[src/rtl/csr_req_pkg.sv]
// Shared types and encodings for the CSR request sequencer and its decoder.
package csr_req_pkg;

  typedef enum logic [1:0] {
    StIdle,
    StReq,
    StWait,
    StResp
  } csr_state_e;

  // Zicsr funct3 encodings; 000 and 100 are not CSR accesses.
  localparam logic [2:0] CSRRW  = 3'b001;
  localparam logic [2:0] CSRRS  = 3'b010;
  localparam logic [2:0] CSRRC  = 3'b011;
  localparam logic [2:0] CSRRWI = 3'b101;
  localparam logic [2:0] CSRRSI = 3'b110;
  localparam logic [2:0] CSRRCI = 3'b111;

  localparam logic [1:0] CAUSE_ILLEGAL = 2'b00;
  localparam logic [1:0] CAUSE_TIMEOUT = 2'b11;

  localparam int unsigned OP_WRITE_BIT = 0;
  localparam int unsigned OP_READ_BIT  = 1;

  function automatic logic [1:0] pack_op(input logic read, input logic write);
    logic [1:0] op;
    op               = '0;
    op[OP_READ_BIT]  = read;
    op[OP_WRITE_BIT] = write;
    return op;
  endfunction

endpackage

[src/rtl/csr_op_decode.sv]
// Combinational Zicsr intent decode: which funct3 values are legal and whether the
// access reads and/or writes the CSR.
module csr_op_decode
  import csr_req_pkg::*;
(
  input  logic [2:0] funct3,
  input  logic [4:0] rd_idx,
  input  logic [4:0] rs1_idx,
  output logic       illegal,
  output logic       read,
  output logic       write
);

  always_comb begin
    illegal = 1'b0;
    read    = 1'b0;
    write   = 1'b0;
    case (funct3)
      // Swap forms always write; the read side effect is skipped when rd is x0.
      CSRRW, CSRRWI: begin
        read  = (rd_idx != 5'd0);
        write = 1'b1;
      end
      // Set/clear forms always read; a zero mask (x0 or zimm 0) suppresses the write.
      CSRRS, CSRRC, CSRRSI, CSRRCI: begin
        read  = 1'b1;
        write = (rs1_idx != 5'd0);
      end
      default: illegal = 1'b1;
    endcase
  end

endmodule

[src/rtl/csr_req_ctrl.sv]
// Non-pipelined CSR access sequencer: takes one CSR instruction from issue, runs a single
// bus transaction with a response timeout and hands the result to writeback.
module csr_req_ctrl #(
  parameter int unsigned ADDR_WIDTH  = 32,
  parameter int unsigned REG_WIDTH   = 32,
  parameter int unsigned TIMEOUT_CYC = 16
) (
  input  logic                  clk,
  input  logic                  rst,
  input  logic                  req_valid,
  output logic                  req_ready,
  input  logic [2:0]            req_funct3,
  input  logic [4:0]            req_rd_idx,
  input  logic [4:0]            req_rs1_idx,
  input  logic [REG_WIDTH-1:0]  req_rs1_val,
  input  logic [ADDR_WIDTH-1:0] req_csr_addr,
  input  logic                  flush,
  output logic [1:0]            csr_op,
  output logic [2:0]            csr_funct3,
  output logic [4:0]            csr_imm,
  output logic [REG_WIDTH-1:0]  rs1_val,
  output logic [ADDR_WIDTH-1:0] csr_addr,
  output logic                  csr_valid,
  output logic                  csr_rrsp,
  input  logic [ADDR_WIDTH-1:0] csr_rdata,
  input  logic                  csr_rvalid,
  input  logic [2:0]            csr_reg_rsp,
  output logic                  wb_valid,
  input  logic                  wb_ready,
  output logic [4:0]            wb_rd_idx,
  output logic                  wb_rd_wen,
  output logic [REG_WIDTH-1:0]  wb_data,
  output logic                  wb_excp,
  output logic [1:0]            wb_cause
);
  import csr_req_pkg::*;

  localparam int unsigned CntW = $clog2(TIMEOUT_CYC) + 1;
  localparam logic [CntW-1:0] CntMax = CntW'(TIMEOUT_CYC - 1);

  csr_state_e state_q, state_d;

  logic                  kill_q, kill_d;
  logic [CntW-1:0]       cnt_q, cnt_d;
  logic [4:0]            rd_q, rd_d;
  logic                  read_q, read_d;
  logic [1:0]            op_q, op_d;
  logic [2:0]            funct3_q, funct3_d;
  logic [4:0]            imm_q, imm_d;
  logic [REG_WIDTH-1:0]  rs1_q, rs1_d;
  logic [ADDR_WIDTH-1:0] addr_q, addr_d;
  logic [4:0]            wb_rd_idx_q, wb_rd_idx_d;
  logic                  wb_rd_wen_q, wb_rd_wen_d;
  logic [REG_WIDTH-1:0]  wb_data_q, wb_data_d;
  logic                  wb_excp_q, wb_excp_d;
  logic [1:0]            wb_cause_q, wb_cause_d;

  logic                  dec_illegal, dec_read, dec_write;
  logic                  rsp_take;
  logic                  done;
  logic                  done_excp;
  logic [1:0]            done_cause;
  logic [REG_WIDTH-1:0]  rdata_fit;

  csr_op_decode u_decode (
    .funct3  (req_funct3),
    .rd_idx  (req_rd_idx),
    .rs1_idx (req_rs1_idx),
    .illegal (dec_illegal),
    .read    (dec_read),
    .write   (dec_write)
  );

  if (REG_WIDTH > ADDR_WIDTH) begin : g_rdata_zext
    assign rdata_fit = {{(REG_WIDTH - ADDR_WIDTH){1'b0}}, csr_rdata};
  end else begin : g_rdata_trunc
    assign rdata_fit = csr_rdata[REG_WIDTH-1:0];
  end

  assign req_ready = (state_q == StIdle);
  assign csr_valid = (state_q == StReq);
  assign csr_rrsp  = (state_q == StReq) || (state_q == StWait);
  assign wb_valid  = (state_q == StResp);
  assign rsp_take  = csr_rvalid && csr_rrsp;

  always_comb begin
    state_d     = state_q;
    kill_d      = kill_q;
    cnt_d       = cnt_q;
    rd_d        = rd_q;
    read_d      = read_q;
    op_d        = op_q;
    funct3_d    = funct3_q;
    imm_d       = imm_q;
    rs1_d       = rs1_q;
    addr_d      = addr_q;
    wb_rd_idx_d = wb_rd_idx_q;
    wb_rd_wen_d = wb_rd_wen_q;
    wb_data_d   = wb_data_q;
    wb_excp_d   = wb_excp_q;
    wb_cause_d  = wb_cause_q;
    done        = 1'b0;
    done_excp   = 1'b0;
    done_cause  = CAUSE_ILLEGAL;

    case (state_q)
      StIdle: begin
        if (req_valid && !flush) begin
          rd_d   = req_rd_idx;
          read_d = dec_read;
          kill_d = 1'b0;
          cnt_d  = '0;
          if (dec_illegal) begin
            // No bus access: the exception goes straight to writeback.
            state_d     = StResp;
            wb_rd_idx_d = req_rd_idx;
            wb_rd_wen_d = 1'b0;
            wb_data_d   = '0;
            wb_excp_d   = 1'b1;
            wb_cause_d  = CAUSE_ILLEGAL;
          end else begin
            state_d  = StReq;
            op_d     = pack_op(dec_read, dec_write);
            funct3_d = req_funct3;
            imm_d    = req_rs1_idx;
            rs1_d    = req_rs1_val;
            addr_d   = req_csr_addr;
          end
        end
      end

      StReq, StWait: begin
        // A flushed access still completes on the bus since the write may have landed.
        kill_d = kill_q || flush;
        if (rsp_take) begin
          done       = 1'b1;
          done_excp  = csr_reg_rsp[2];
          done_cause = csr_reg_rsp[1:0];
        end else if (state_q == StWait && cnt_q == CntMax) begin
          done       = 1'b1;
          done_excp  = 1'b1;
          done_cause = CAUSE_TIMEOUT;
        end else if (state_q == StWait) begin
          cnt_d = cnt_q + 1'b1;
        end

        if (done) begin
          op_d     = '0;
          funct3_d = '0;
          imm_d    = '0;
          rs1_d    = '0;
          addr_d   = '0;
          if (kill_d) begin
            state_d = StIdle;
          end else begin
            state_d     = StResp;
            wb_rd_idx_d = rd_q;
            wb_rd_wen_d = read_q && (rd_q != 5'd0) && !done_excp;
            wb_data_d   = done_excp ? '0 : rdata_fit;
            wb_excp_d   = done_excp;
            wb_cause_d  = done_cause;
          end
        end else begin
          state_d = StWait;
        end
      end

      StResp: begin
        if (flush || wb_ready) begin
          state_d     = StIdle;
          wb_rd_idx_d = '0;
          wb_rd_wen_d = 1'b0;
          wb_data_d   = '0;
          wb_excp_d   = 1'b0;
          wb_cause_d  = '0;
        end
      end

      default: state_d = StIdle;
    endcase
  end

  always_ff @(posedge clk) begin
    if (rst) begin
      state_q     <= StIdle;
      kill_q      <= 1'b0;
      cnt_q       <= '0;
      rd_q        <= '0;
      read_q      <= 1'b0;
      op_q        <= '0;
      funct3_q    <= '0;
      imm_q       <= '0;
      rs1_q       <= '0;
      addr_q      <= '0;
      wb_rd_idx_q <= '0;
      wb_rd_wen_q <= 1'b0;
      wb_data_q   <= '0;
      wb_excp_q   <= 1'b0;
      wb_cause_q  <= '0;
    end else begin
      state_q     <= state_d;
      kill_q      <= kill_d;
      cnt_q       <= cnt_d;
      rd_q        <= rd_d;
      read_q      <= read_d;
      op_q        <= op_d;
      funct3_q    <= funct3_d;
      imm_q       <= imm_d;
      rs1_q       <= rs1_d;
      addr_q      <= addr_d;
      wb_rd_idx_q <= wb_rd_idx_d;
      wb_rd_wen_q <= wb_rd_wen_d;
      wb_data_q   <= wb_data_d;
      wb_excp_q   <= wb_excp_d;
      wb_cause_q  <= wb_cause_d;
    end
  end

  assign csr_op     = op_q;
  assign csr_funct3 = funct3_q;
  assign csr_imm    = imm_q;
  assign rs1_val    = rs1_q;
  assign csr_addr   = addr_q;
  assign wb_rd_idx  = wb_rd_idx_q;
  assign wb_rd_wen  = wb_rd_wen_q;
  assign wb_data    = wb_data_q;
  assign wb_excp    = wb_excp_q;
  assign wb_cause   = wb_cause_q;

endmodule

[config.mk]
export PLATFORM = ihp-sg13g2
export DESIGN_NAME = csr_req_ctrl
export DESIGN_NICKNAME = d
export VERILOG_FILES = /design/src/rtl/csr_req_pkg.sv /design/src/rtl/csr_op_decode.sv /design/src/rtl/csr_req_ctrl.sv
export SDC_FILE = /design/constraint.sdc
export NUM_CORES = 1
export LEC_CHECK = 0
export BUFFER_PORTS_ARGS = -buffer_cell sg13g2_buf_4
export CORE_ASPECT_RATIO = 1.2
export CORE_MARGIN = 17
export CORE_UTILIZATION = 51
export CTS_CLUSTER_SIZE = 4
export DETAILED_ROUTE_END_ITERATION = 8
export PLACE_DENSITY = 0.79
export RECOVER_POWER = 25
export SYNTH_ARGS = -nofsm -noshare
export SYNTH_HDL_FRONTEND = slang
export SYNTH_HIERARCHICAL = 1
export SYNTH_SLANG_ARGS = --single-unit
export TNS_END_PERCENT = 1
[constraint.sdc]
create_clock -name clk -period 1.45 [get_ports clk]
set_clock_uncertainty 0.1 [all_clocks]
set_input_delay 0.145 -clock clk [delete_from_list [all_inputs] [get_ports clk]]
set_output_delay 0.145 -clock clk [all_outputs]
set_load 0.1 [all_outputs]
==> results_dict.tcl, run 1 <==
set metrics [dict create \
    drtIter0Drc 646 \
    die_y_um 196.2 \
    final_hold_viol_count 0 \
    wl_per_cell_um 30.61 \
    rows 42 \
    setup-violations-final 3 \
    violations "max-fanout violations, negative setup slack" \
    die_area_um2 33180 \
    clockPowerShare 0.378 \
    ys_ff_latch 129 \
    routed_wl_um 37580 \
    clock-sinks 129 \
    combinationalPowerShare 0.198 \
    swShare 0.2452 \
    rr_startpoint "cnt_q[1]$_SDFFE_PP0P_" \
    required_ps 1580 \
    crit_start "cnt_q[1]$_SDFFE_PP0P_" \
    place_inst 1050 \
    yosys-top-cells-area "dfrbpq_1 57%, nand3_1 8.8%, a21oi_1 7.6%" \
    portBuffers 236 \
    clkLatencyLatePin_ps 360 \
    powerDensity_nw_per_um2 641.8 \
    drc 0 \
    synth_area_um2 11170 \
    drv_fanout 1 \
    grt_pass1_wl_um 53950 \
    yosys_most_used_dff "dfrbpq_1" \
    synthCells 650 \
    worst_slack_ps -51.86 \
    fin_crit_ps 1502 \
    seq_area_frac_synth 0.5655 \
    drive_above_1_share 0.2606 \
    worstPathMaxFanout 8 \
    grt_max_degree 17 \
    cellLeakagePower_nw 367.3 \
    dp_hpwl_um 22770 \
    cts_tree "built" \
    numCtsBuffers 49 \
    synth_area_leader_cell "dfrbpq_1" \
    p_seq_frac 0.424 \
    htree_levels 5 \
    taps 0 \
    start_util 0.5237 \
    seqCellArea_um2 6323 \
    ys_top_cells_by_count "129 x dfrbpq_1, 108 x nand3_1, 94 x a21oi_1, 90 x nand2_1, 42 x o21ai_1" \
    end_kind "flip-flop" \
    grt.overflow.total 0 \
    worst_slew_pin_slew_ps 452.3 \
    multi_input_area_um2 4097 \
    viasPerCell 5.893 \
    cts-root-buf "buf_8" \
    crit_type "flip-flop to flip-flop" \
    diodes 0 \
    synthMostInstantiatedCell "dfrbpq_1" \
    area_delta_synth_final_pct 72.19 \
    first_pass_iters 5 \
    holdCritPathClass "input port to flip-flop" \
    max_cap_viol_count 0 \
    syn_area_per_cell_um2 17.19 \
    slew_headroom 0.8196 \
    worstPathArrival_ps 1630 \
    grt_setup_unrepaired "true" \
    synth_cell_types 31 \
    globalplace.congestion 0.5764 \
    crit_path_start_kind "flip-flop" \
    status "finished with violations" \
    final.setup.tns_ps -69.10 \
    clk_pin_slew_worst_paths_ps 20 \
    antenna_found_initial 0 \
    min-delay-start "csr_rvalid" \
    timing.final.crit_share 1.036 \
    clk_path_buf_depth 3 \
    grt_pass1_vias 7123 \
    fillers 549 \
    vias 7236 \
    vdd_ir_drop_max_mv 11.50 \
    ys_warn_count 4 \
    max_freq_mhz 665.8 \
    pin_count 237 \
    grt_use_total 0.1448 \
    die_w_um 169.1 \
    drt.antenna.violating_nets 0 \
    p_int_mw 9.322 \
    stdcell_count 1228 \
    p_switching_mw 3.028 \
    power_mw 12.35 \
    drv_slew 0 \
    synth_top_area_share 0.5655 \
    core_region_area_um2 21340 \
    nets 1347 \
]
==> power by group through the flow <==
stage	Sequential (mW)	Combinational [mW]	Clock, mW
global placement	5.26	1.98	0
detailed placement	5.27	2.02	0
floorplan	5.98	0.683	0
CTS	5.23	2.27	4.58
global route	5.25	2.56	4.85
finish	5.24	2.45	4.66
==> worst max-delay path: stages, from the launching register on <==
cell	delay, ps
dfrbpq_2	190
nand3b_1	140
o21ai_1	170
and3_2	270
buf_8	130
buf_4	120
nand3_1	140
a21oi_1	110
==> sequential cells by signal, summed over array words and instances (netlist names) <==
| register | count |
|---|---|
| wb_rd_wen | 1 |
| csr_op | 2 |
| state_q | 2 |
| rs1_val | 32 |
| wb_rd_idx | 5 |
| rd_q | 5 |
| csr_addr | 32 |
| csr_funct3 | 3 |
| read_q | 1 |
| wb_cause | 2 |
| kill_q | 1 |
| wb_data | 32 |
| wb_excp | 1 |
| csr_imm | 5 |
| cnt_q | 5 |
==> path summary, 6_finish.rpt <==
path / to / slack, ps / cells after the start
setup / recovery: rs1_val[24]$_SDFFE_PP0P_ / -50 / 7
hold / removal: cnt_q[1]$_SDFFE_PP0P_ / 100 / 5
setup reg to reg: rs1_val[24]$_SDFFE_PP0P_ / -50 / 7
hold reg to reg: rs1_val[31]$_SDFFE_PP0P_ / 200 / 2
==> timing repair <==
| action | CTS | global route |
|---|---|---|
| setup endpoints to repair | 36 | 113 |
| pin swaps | 2 | 77 |
| setup buffers | 3 | 10 |
| endpoints found under the hold margin | 115 | 0 |
| hold buffers | 116 | 0 |
| resized for setup | 17 | 67 |
==> stage by stage <==
| stage | util | hold slack, ps | setup WS [ps] | area, um^2 |
|---|---|---|---|---|
| 2_1_floorplan | - | 143.8 | 37.42 | 12110 |
| 3_3_place_gp | 0.7315 | 185.6 | 40.41 | 15610 |
| 3_5_place_dp | 0.7318 | 190.0 | -50.43 | 15610 |
| 4_1_cts | 0.8955 | 91.57 | -2.493 | 19110 |
| 5_1_grt | 0.9018 | 113.3 | -147.6 | 19240 |
| 6_report | 0.9018 | 95.33 | -51.86 | 19240 |
==> layout make-up <==
class,count,area share
clock inverters,1,0.0002829
flip-flops and latches,129,0.3286
clock buffers,49,0.07817
repair buffers,460,0.3291
inverters,7,0.002263
multi-input cells,453,0.2129
tie cells,129,0.04866
==> cell usage in the layout, fill, tap and decap left out, types with 3 or more instances in the layout <==
master,instances
mux2_1,5
a21oi_1,87
dfrbpq_1,127
buf_2,28
tiehi,129
nand2_1,89
or2_1,4
dlygate4sd3_1,116
nor3_1,12
buf_16,18
nor2b_1,4
nand3_1,108
nor2_1,21
buf_8,57
and2_1,11
a22oi_1,6
o21ai_1,42
inv_2,3
nand3b_1,3
buf_4,196
buf_1,94
nand2b_1,37
a21oi_2,8
inv_1,5
==> kinds of logic after synthesis <==
logic type      after synthesis  share of synthesized area
simple gates                302                     0.2320
compound gates              145                     0.1201
flops                       129                     0.5655
buf+inv                      67                    0.07225
mux                           5                   0.008118
xor+xnor                      1                   0.001299
other cells                   1                  0.0006495
==> routing by layer <==
layer	vias up	global-route usage	wire length, um
Metal1	3370	-	-
Metal2	3459	0.3998	20370
Metal3	405	0.1934	14330
Metal4	2	0.009988	2872
Metal5	-	0	7
(Power assumes the default switching activity.)
==> inputs of run 2 (changes only) <==
--- a/config.mk
+++ b/config.mk
@@ -6,11 +6,12 @@
 export NUM_CORES = 1
 export LEC_CHECK = 0
 export BUFFER_PORTS_ARGS = -buffer_cell sg13g2_buf_4
-export CORE_ASPECT_RATIO = 1.2
+export CORE_ASPECT_RATIO = 1.75
 export CORE_MARGIN = 17
 export CORE_UTILIZATION = 51
 export CTS_CLUSTER_SIZE = 4
 export DETAILED_ROUTE_END_ITERATION = 8
+export GPL_TIMING_DRIVEN = 0
 export PLACE_DENSITY = 0.79
 export RECOVER_POWER = 25
 export SYNTH_ARGS = -nofsm -noshare
==> run 2 against run 1 <==
  * The run still ends with max-fanout violations, negative setup slack unresolved
  * Via count is 23% higher
  * Worst hold slack worse by 30 ps
  * Setup slack worse by 370 ps
  * Sequential share of layout area is 2.1 points lower
  * Final cell count is 1.3% higher
  * Design area is 6.9% higher
  * Clock-buffer cell count stayed put
  * Critical endpoint is now wb_data[22]$_SDFFE_PP0P_
  * Largest cell class unchanged
==> results_dict.tcl, run 2 (synthesis results as in run 1) <==
set metrics [dict create \
    clk_pin_slew_worst_paths_ps 30 \
    slew_headroom 0.8119 \
    powerDensity_nw_per_um2 644.1 \
    drv_fanout 1 \
    crit_type "flip-flop to flip-flop" \
    end_kind "flip-flop" \
    globalplace.congestion 0.6139 \
    diodes 0 \
    die_w_um 145.9 \
    status "finished with violations" \
    pin_count 237 \
    reg2regPathDepth 9 \
    max_freq_mhz 534.6 \
    worst_slew_pin_slew_ps 471.8 \
    rr_startpoint "cnt_q[2]$_SDFFE_PP0P_" \
    holdPathStages 4 \
    die_area_um2 33530 \
    final_common_cell "buf_4" \
    timing.final.crit_share 1.290 \
    grt_pass1_vias 7854 \
    worst_hold_slack_ps 65.17 \
    fin_crit_ps 1871 \
    drv_slew 0 \
    max_cap_viol_count 0 \
    drtIter0Drc 1131 \
    use_metal4 0.04816 \
    wl_per_cell_um 44.13 \
    required_ps 1580 \
    vias 8871 \
    place_worst_setup_slack_ps -619.1 \
    r2r_end "wb_data[22]$_SDFFE_PP0P_" \
    rrSetupSlack_ps -420 \
    dp_hpwl_um 24240 \
    nets 1363 \
    drt.antenna.violating_nets 0 \
    worstPathArrival_ps 2000 \
    vdd_ir_drop_max_mv 12.23 \
    area_delta_synth_final_pct 83.99 \
    rows 51 \
    drc 0 \
    violations "max-fanout violations, negative setup slack" \
    worst_slack_ps -420.5 \
    clock-sinks 129 \
    crit_path_start_kind "flip-flop" \
    clkLatencyLatePin_ps 380 \
    hold_end "state_q[1]$_SDFFE_PP0P_" \
    first_pass_iters 5 \
    grt_use_metal2 0.5059 \
    htree_levels 5 \
    fillers 273 \
    start_util 0.5205 \
    drive_above_1_share 0.3087 \
    antenna_found_initial 0 \
    viasPerCell 7.131 \
    core_region_area_um2 21470 \
    grt.overflow.total 0 \
    worstPathMaxFanout 8 \
    holdCritPathClass "input port to flip-flop" \
    grtUsagemetal3 0.2272 \
    cts_tree "built" \
    routed_wl_um 54900 \
    grt_max_degree 17 \
    clk_path_buf_depth 3 \
    min-delay-start "flush" \
    grt_use_total 0.1843 \
    setup-violations-final 120 \
    final_cell_mix "200 x buf_4, 129 x tiehi, 125 x dfrbpq_1" \
    portBuffers 234 \
    taps 0 \
    final_hold_viol_count 0 \
    numCtsBuffers 49 \
    top_usage_layer "Metal2" \
    grt_setup_unrepaired "true" \
    die_y_um 229.8 \
    grt_pass1_wl_um 66260 \
    cts-root-buf "buf_8" \
    cellLeakagePower_nw 370.3 \
]
run 2: repair_timing:
item | in CTS | in global routing
hold endpoints to repair | 115 | 0
hold buffers | 116 | 0
pin swaps | 56 | 96
setup buffers | 11 | 3
gates resized for setup | 121 | 75
endpoints found under the setup margin | 115 | 118
run 2: routing by layer:
| layer | share of wire | up-vias | wire length, um |
|---|---|---|---|
| Metal4 | 0.20 | 36 | 10820 |
| Metal2 | 0.45 | 4323 | 24890 |
| Metal3 | 0.35 | 1106 | 19030 |
| Metal5 | 0.0028 | - | 153 |
| Metal1 | - | 3406 | - |
run 2: where the power goes:
part,total (mW),switching (mW),internal [mW]
Sequential,5.27,0.130,5.14
Combinational,3.11,1.83,1.28
Clock,4.87,1.60,3.27
Total,13.2,3.56,9.69
run 2: worst max path at each step:
stage | slack (ps) | cells after the start | startpoint | end
2_1_floorplan | 40 | 11 | state_q[1]$_SDFFE_PP0P_ | csr_addr[0]$_SDFFE_PP0P_
3_3_place_gp | -60 | 7 | cnt_q[0]$_SDFFE_PP0P_ | wb_data[6]$_SDFFE_PP0P_
3_5_place_dp | -620 | 9 | cnt_q[0]$_SDFFE_PP0P_ | wb_data[7]$_SDFFE_PP0P_
4_1_cts | -60 | 12 | state_q[1]$_SDFFE_PP0P_ | wb_data[7]$_SDFFE_PP0P_
5_1_grt | -480 | 12 | state_q[1]$_SDFFE_PP0P_ | wb_rd_idx[2]$_SDFFE_PP0P_
6_report | -420 | 9 | cnt_q[2]$_SDFFE_PP0P_ | wb_data[22]$_SDFFE_PP0P_
run 2: area by class of cell:
type | instances | area [um^2] | share of cell area
buffer | 59 | 990.7 | 0.04818
clock buffer | 49 | 1504 | 0.07316
clock inverter | 1 | 5.443 | 0.0002647
inverter | 7 | 56.25 | 0.002736
multi-input combinational | 453 | 4275 | 0.2079
sequential | 129 | 6327 | 0.3077
tie | 129 | 936.2 | 0.04553
timing repair buffer | 417 | 6467 | 0.3145
run 2: worst max-delay path, cell delays in order (launching register included):
cell      delay (ps)
dfrbpq_1         230
nand2_2          160
or4_1            250
a221oi_1         340
buf_8            170
buf_16            90
buf_8             80
buf_16            70
nand3_1          130
o21ai_1           90
run 2: per-stage QoR:
step	cell area [um^2]	instances	power, mW	setup TNS [ps]	utilization
finish	20560	1244	13.24	-27520	0.9577
CTS	20270	1241	12.54	-1138	0.9440
floorplan	12110	778	6.666	0	-
detailed placement	15890	1065	7.417	-51110	0.7401
global placement	15500	1012	7.312	-361.1	0.7222
global route	20560	1244	13.43	-32690	0.9577
==> inputs of run 3 (changes only) <==
--- a/config.mk
+++ b/config.mk
@@ -5,14 +5,15 @@
 export SDC_FILE = /design/constraint.sdc
 export NUM_CORES = 1
 export LEC_CHECK = 0
+export ABC_AREA = 1
 export BUFFER_PORTS_ARGS = -buffer_cell sg13g2_buf_4
 export CORE_ASPECT_RATIO = 1.75
 export CORE_MARGIN = 17
-export CORE_UTILIZATION = 51
+export CORE_UTILIZATION = 53
 export CTS_CLUSTER_SIZE = 4
 export DETAILED_ROUTE_END_ITERATION = 8
 export GPL_TIMING_DRIVEN = 0
-export PLACE_DENSITY = 0.79
+export PLACE_DENSITY = 0.8
 export RECOVER_POWER = 25
 export SYNTH_ARGS = -nofsm -noshare
 export SYNTH_HDL_FRONTEND = slang
==> run 3 against run 2 <==
  * The flow still finishes with violations (max-fanout violations, negative setup slack)
  * Global-route usage decreased by 1.5 points
  * Combinational power is 19% higher
  * Critical endpoint is now rs1_val[27]$_SDFFE_PP0P_
  * Clock-buffer cell count unchanged
  * Critical path depth increased by 4
  * Sequential power up 2%
  * Register-to-register slack improved by 130 ps
  * Flip-flop and latch count did not move
==> results_dict.tcl, run 3 <==
set metrics [dict create \
    status "finished with violations" \
    violations "max-fanout violations, negative setup slack" \
    drive_above_1_share 0.3529 \
    grt_pass1_vias 8595 \
    grt.overflow.total 0 \
    worstPathArrival_ps 1880 \
    holdCritPathClass "input port to flip-flop" \
    slew_headroom 0.8725 \
    cellLeakagePower_nw 377.2 \
    place_inst 1312 \
    end_kind "flip-flop" \
    clock-sinks 129 \
    grt_pass1_wl_um 68210 \
    pin_count 237 \
    synth_top_area_share 0.4959 \
    final_common_cell "buf_4" \
    clkLatencyLatePin_ps 370 \
    synth_area_um2 12740 \
    antenna_found_initial 0 \
    core_region_area_um2 23370 \
    max_freq_mhz 574.0 \
    start_util 0.5453 \
    top_usage_layer "Metal2" \
    grt_use_metal2 0.4798 \
    yosys-top-cells-area "dfrbpq_1 50%, nand2_1 15%, nor2_1 6.8%" \
    routed_wl_um 58410 \
    stdcell_count 1482 \
    timing.final.crit_share 1.201 \
    worst_slew_pin_slew_ps 319.6 \
    die_area_um2 36160 \
    grt_max_degree 17 \
    viasPerCell 6.897 \
    cts_tree "built" \
    drtIter0Drc 1476 \
    ys_top_cells_by_count "264 x nand2_1, 129 x dfrbpq_1, 120 x nor2_1, 80 x nor2b_1, 66 x nand4_1" \
    die_y_um 239.1 \
    max_cap_viol_count 0 \
    place_worst_setup_slack_ps -685.1 \
    worst_slack_ps -292.1 \
    drv_fanout 1 \
    yosys_most_used_dff "dfrbpq_1" \
    use_metal4 0.02509 \
    seq_area_frac_synth 0.4959 \
    grt_use_total 0.1688 \
    powerDensity_nw_per_um2 621.5 \
    drt.antenna.violating_nets 0 \
    grt_setup_unrepaired "true" \
    portBuffers 235 \
    ys_warn_count 4 \
    nets 1601 \
    cts-root-buf "buf_8" \
    synth_cell_types 25 \
    worstPathMaxFanout 8 \
    ys_ff_latch 129 \
    vias 10220 \
    clk_path_buf_depth 3 \
    crit_path_start_kind "flip-flop" \
    numCtsBuffers 49 \
    globalplace.congestion 0.5783 \
    synth_area_leader_cell "dfrbpq_1" \
    setup-violations-final 117 \
    grtUsagemetal3 0.2085 \
    vdd_ir_drop_max_mv 15.18 \
    final_cell_mix "258 x buf_4, 229 x nand2_1, 129 x tiehi" \
    clk_pin_slew_worst_paths_ps 30 \
    rows 53 \
    synthMostInstantiatedCell "nand2_1" \
    drc 0 \
    wl_per_cell_um 39.41 \
    crit_type "flip-flop to flip-flop" \
    die_w_um 151.2 \
    syn_area_per_cell_um2 14.48 \
    htree_levels 5 \
    taps 0 \
    final_hold_viol_count 0 \
    area_delta_synth_final_pct 75.10 \
    required_ps 1590 \
    drv_slew 0 \
    fin_crit_ps 1742 \
    dp_hpwl_um 26840 \
    synthCells 880 \
    diodes 0 \
    first_pass_iters 5 \
]
-- run 3: final cells by class --
cell class	instances	area, um^2
Buffer	71	1009
Multi-Input combinational cell	645	5777
Tie cell	129	936.2
Clock inverter	1	5.443
Timing Repair Buffer	426	6557
Fill cell	387	1056
Inverter	32	199.6
Clock buffer	49	1504
Sequential cell	129	6323
-- run 3: path summary, 6_finish.rpt --
| check | start | to | depth (start not counted) | slack, ps |
|---|---|---|---|---|
| min reg2reg | csr_addr[22]$_SDFFE_PP0P_ | csr_addr[22]$_SDFFE_PP0P_ | 2 | 210 |
| min | req_rs1_val[28] | rs1_val[28]$_SDFFE_PP0P_ | 5 | 20 |
| max | state_q[1]$_SDFFE_PP0P_ | rs1_val[27]$_SDFFE_PP0P_ | 13 | -290 |
| max reg2reg | state_q[1]$_SDFFE_PP0P_ | rs1_val[27]$_SDFFE_PP0P_ | 13 | -290 |
-- run 3: worst max-delay path, cell delays in order (launching register included) --
cell and delay [ps]:
dfrbpq_2 230, inv_1 90, nor3_2 150, nand2_2 110
nand3_1 70, buf_4 120, nand3_1 150, buf_8 130
buf_16 90, buf_8 80, buf_16 80, nand2_1 70
nand2_2 80, nor2_2 60
-- run 3: cells by family (layout without fill, tap and decap cells) --
group / after synthesis / count (layout) / synth area share
buffers and inverters: 105 / 579 / 0.08145
AND/OR/NAND/NOR: 576 / 576 / 0.3718
flip-flops: 129 / 129 / 0.4959
AO/OA/AOI/OAI: 68 / 68 / 0.04911
XOR/XNOR: 1 / 1 / 0.001139
other: 1 / 129 / 0.0005696
-- run 3: per-layer routing --
layer,wire (um),up-vias
Metal1,-,4011
Metal2,26640,4911
Metal3,20250,1270
Metal4,11330,30
Metal5,193,-
-- run 3: what timing repair did --
action	4_1_cts	5_1_grt
hold endpoints to repair	96	1
resized for setup	142	125
hold buffers	99	1
pin swaps	22	23
setup endpoints to repair	124	121
setup buffers	13	10
-- run 3: where the power goes --
part / total [mW] / internal [mW] / switching [mW]
Clock: 4.78 / 3.27 / 1.51
Combinational: 3.70 / 1.40 / 2.30
Sequential: 5.39 / 5.23 / 0.162
Total: 13.9 / 9.89 / 3.97
-- run 3: per-stage QoR --
| stage | util | hold slack [ps] | power [mW] | setup TNS, ps | area, um^2 |
|---|---|---|---|---|---|
| 4_1_cts | 0.9249 | 3.766 | 13.16 | -5724 | 21610 |
| 5_1_grt | 0.9548 | 25.09 | 14.09 | -25260 | 22310 |
| 3_3_place_gp | 0.7310 | 173.2 | 8.006 | 0 | 17080 |
| 2_1_floorplan | - | 161.8 | 7.235 | 0 | 13670 |
| 3_5_place_dp | 0.7525 | 180.1 | 8.126 | -52690 | 17580 |
| 6_report | 0.9548 | 20.31 | 13.87 | -20050 | 22310 |
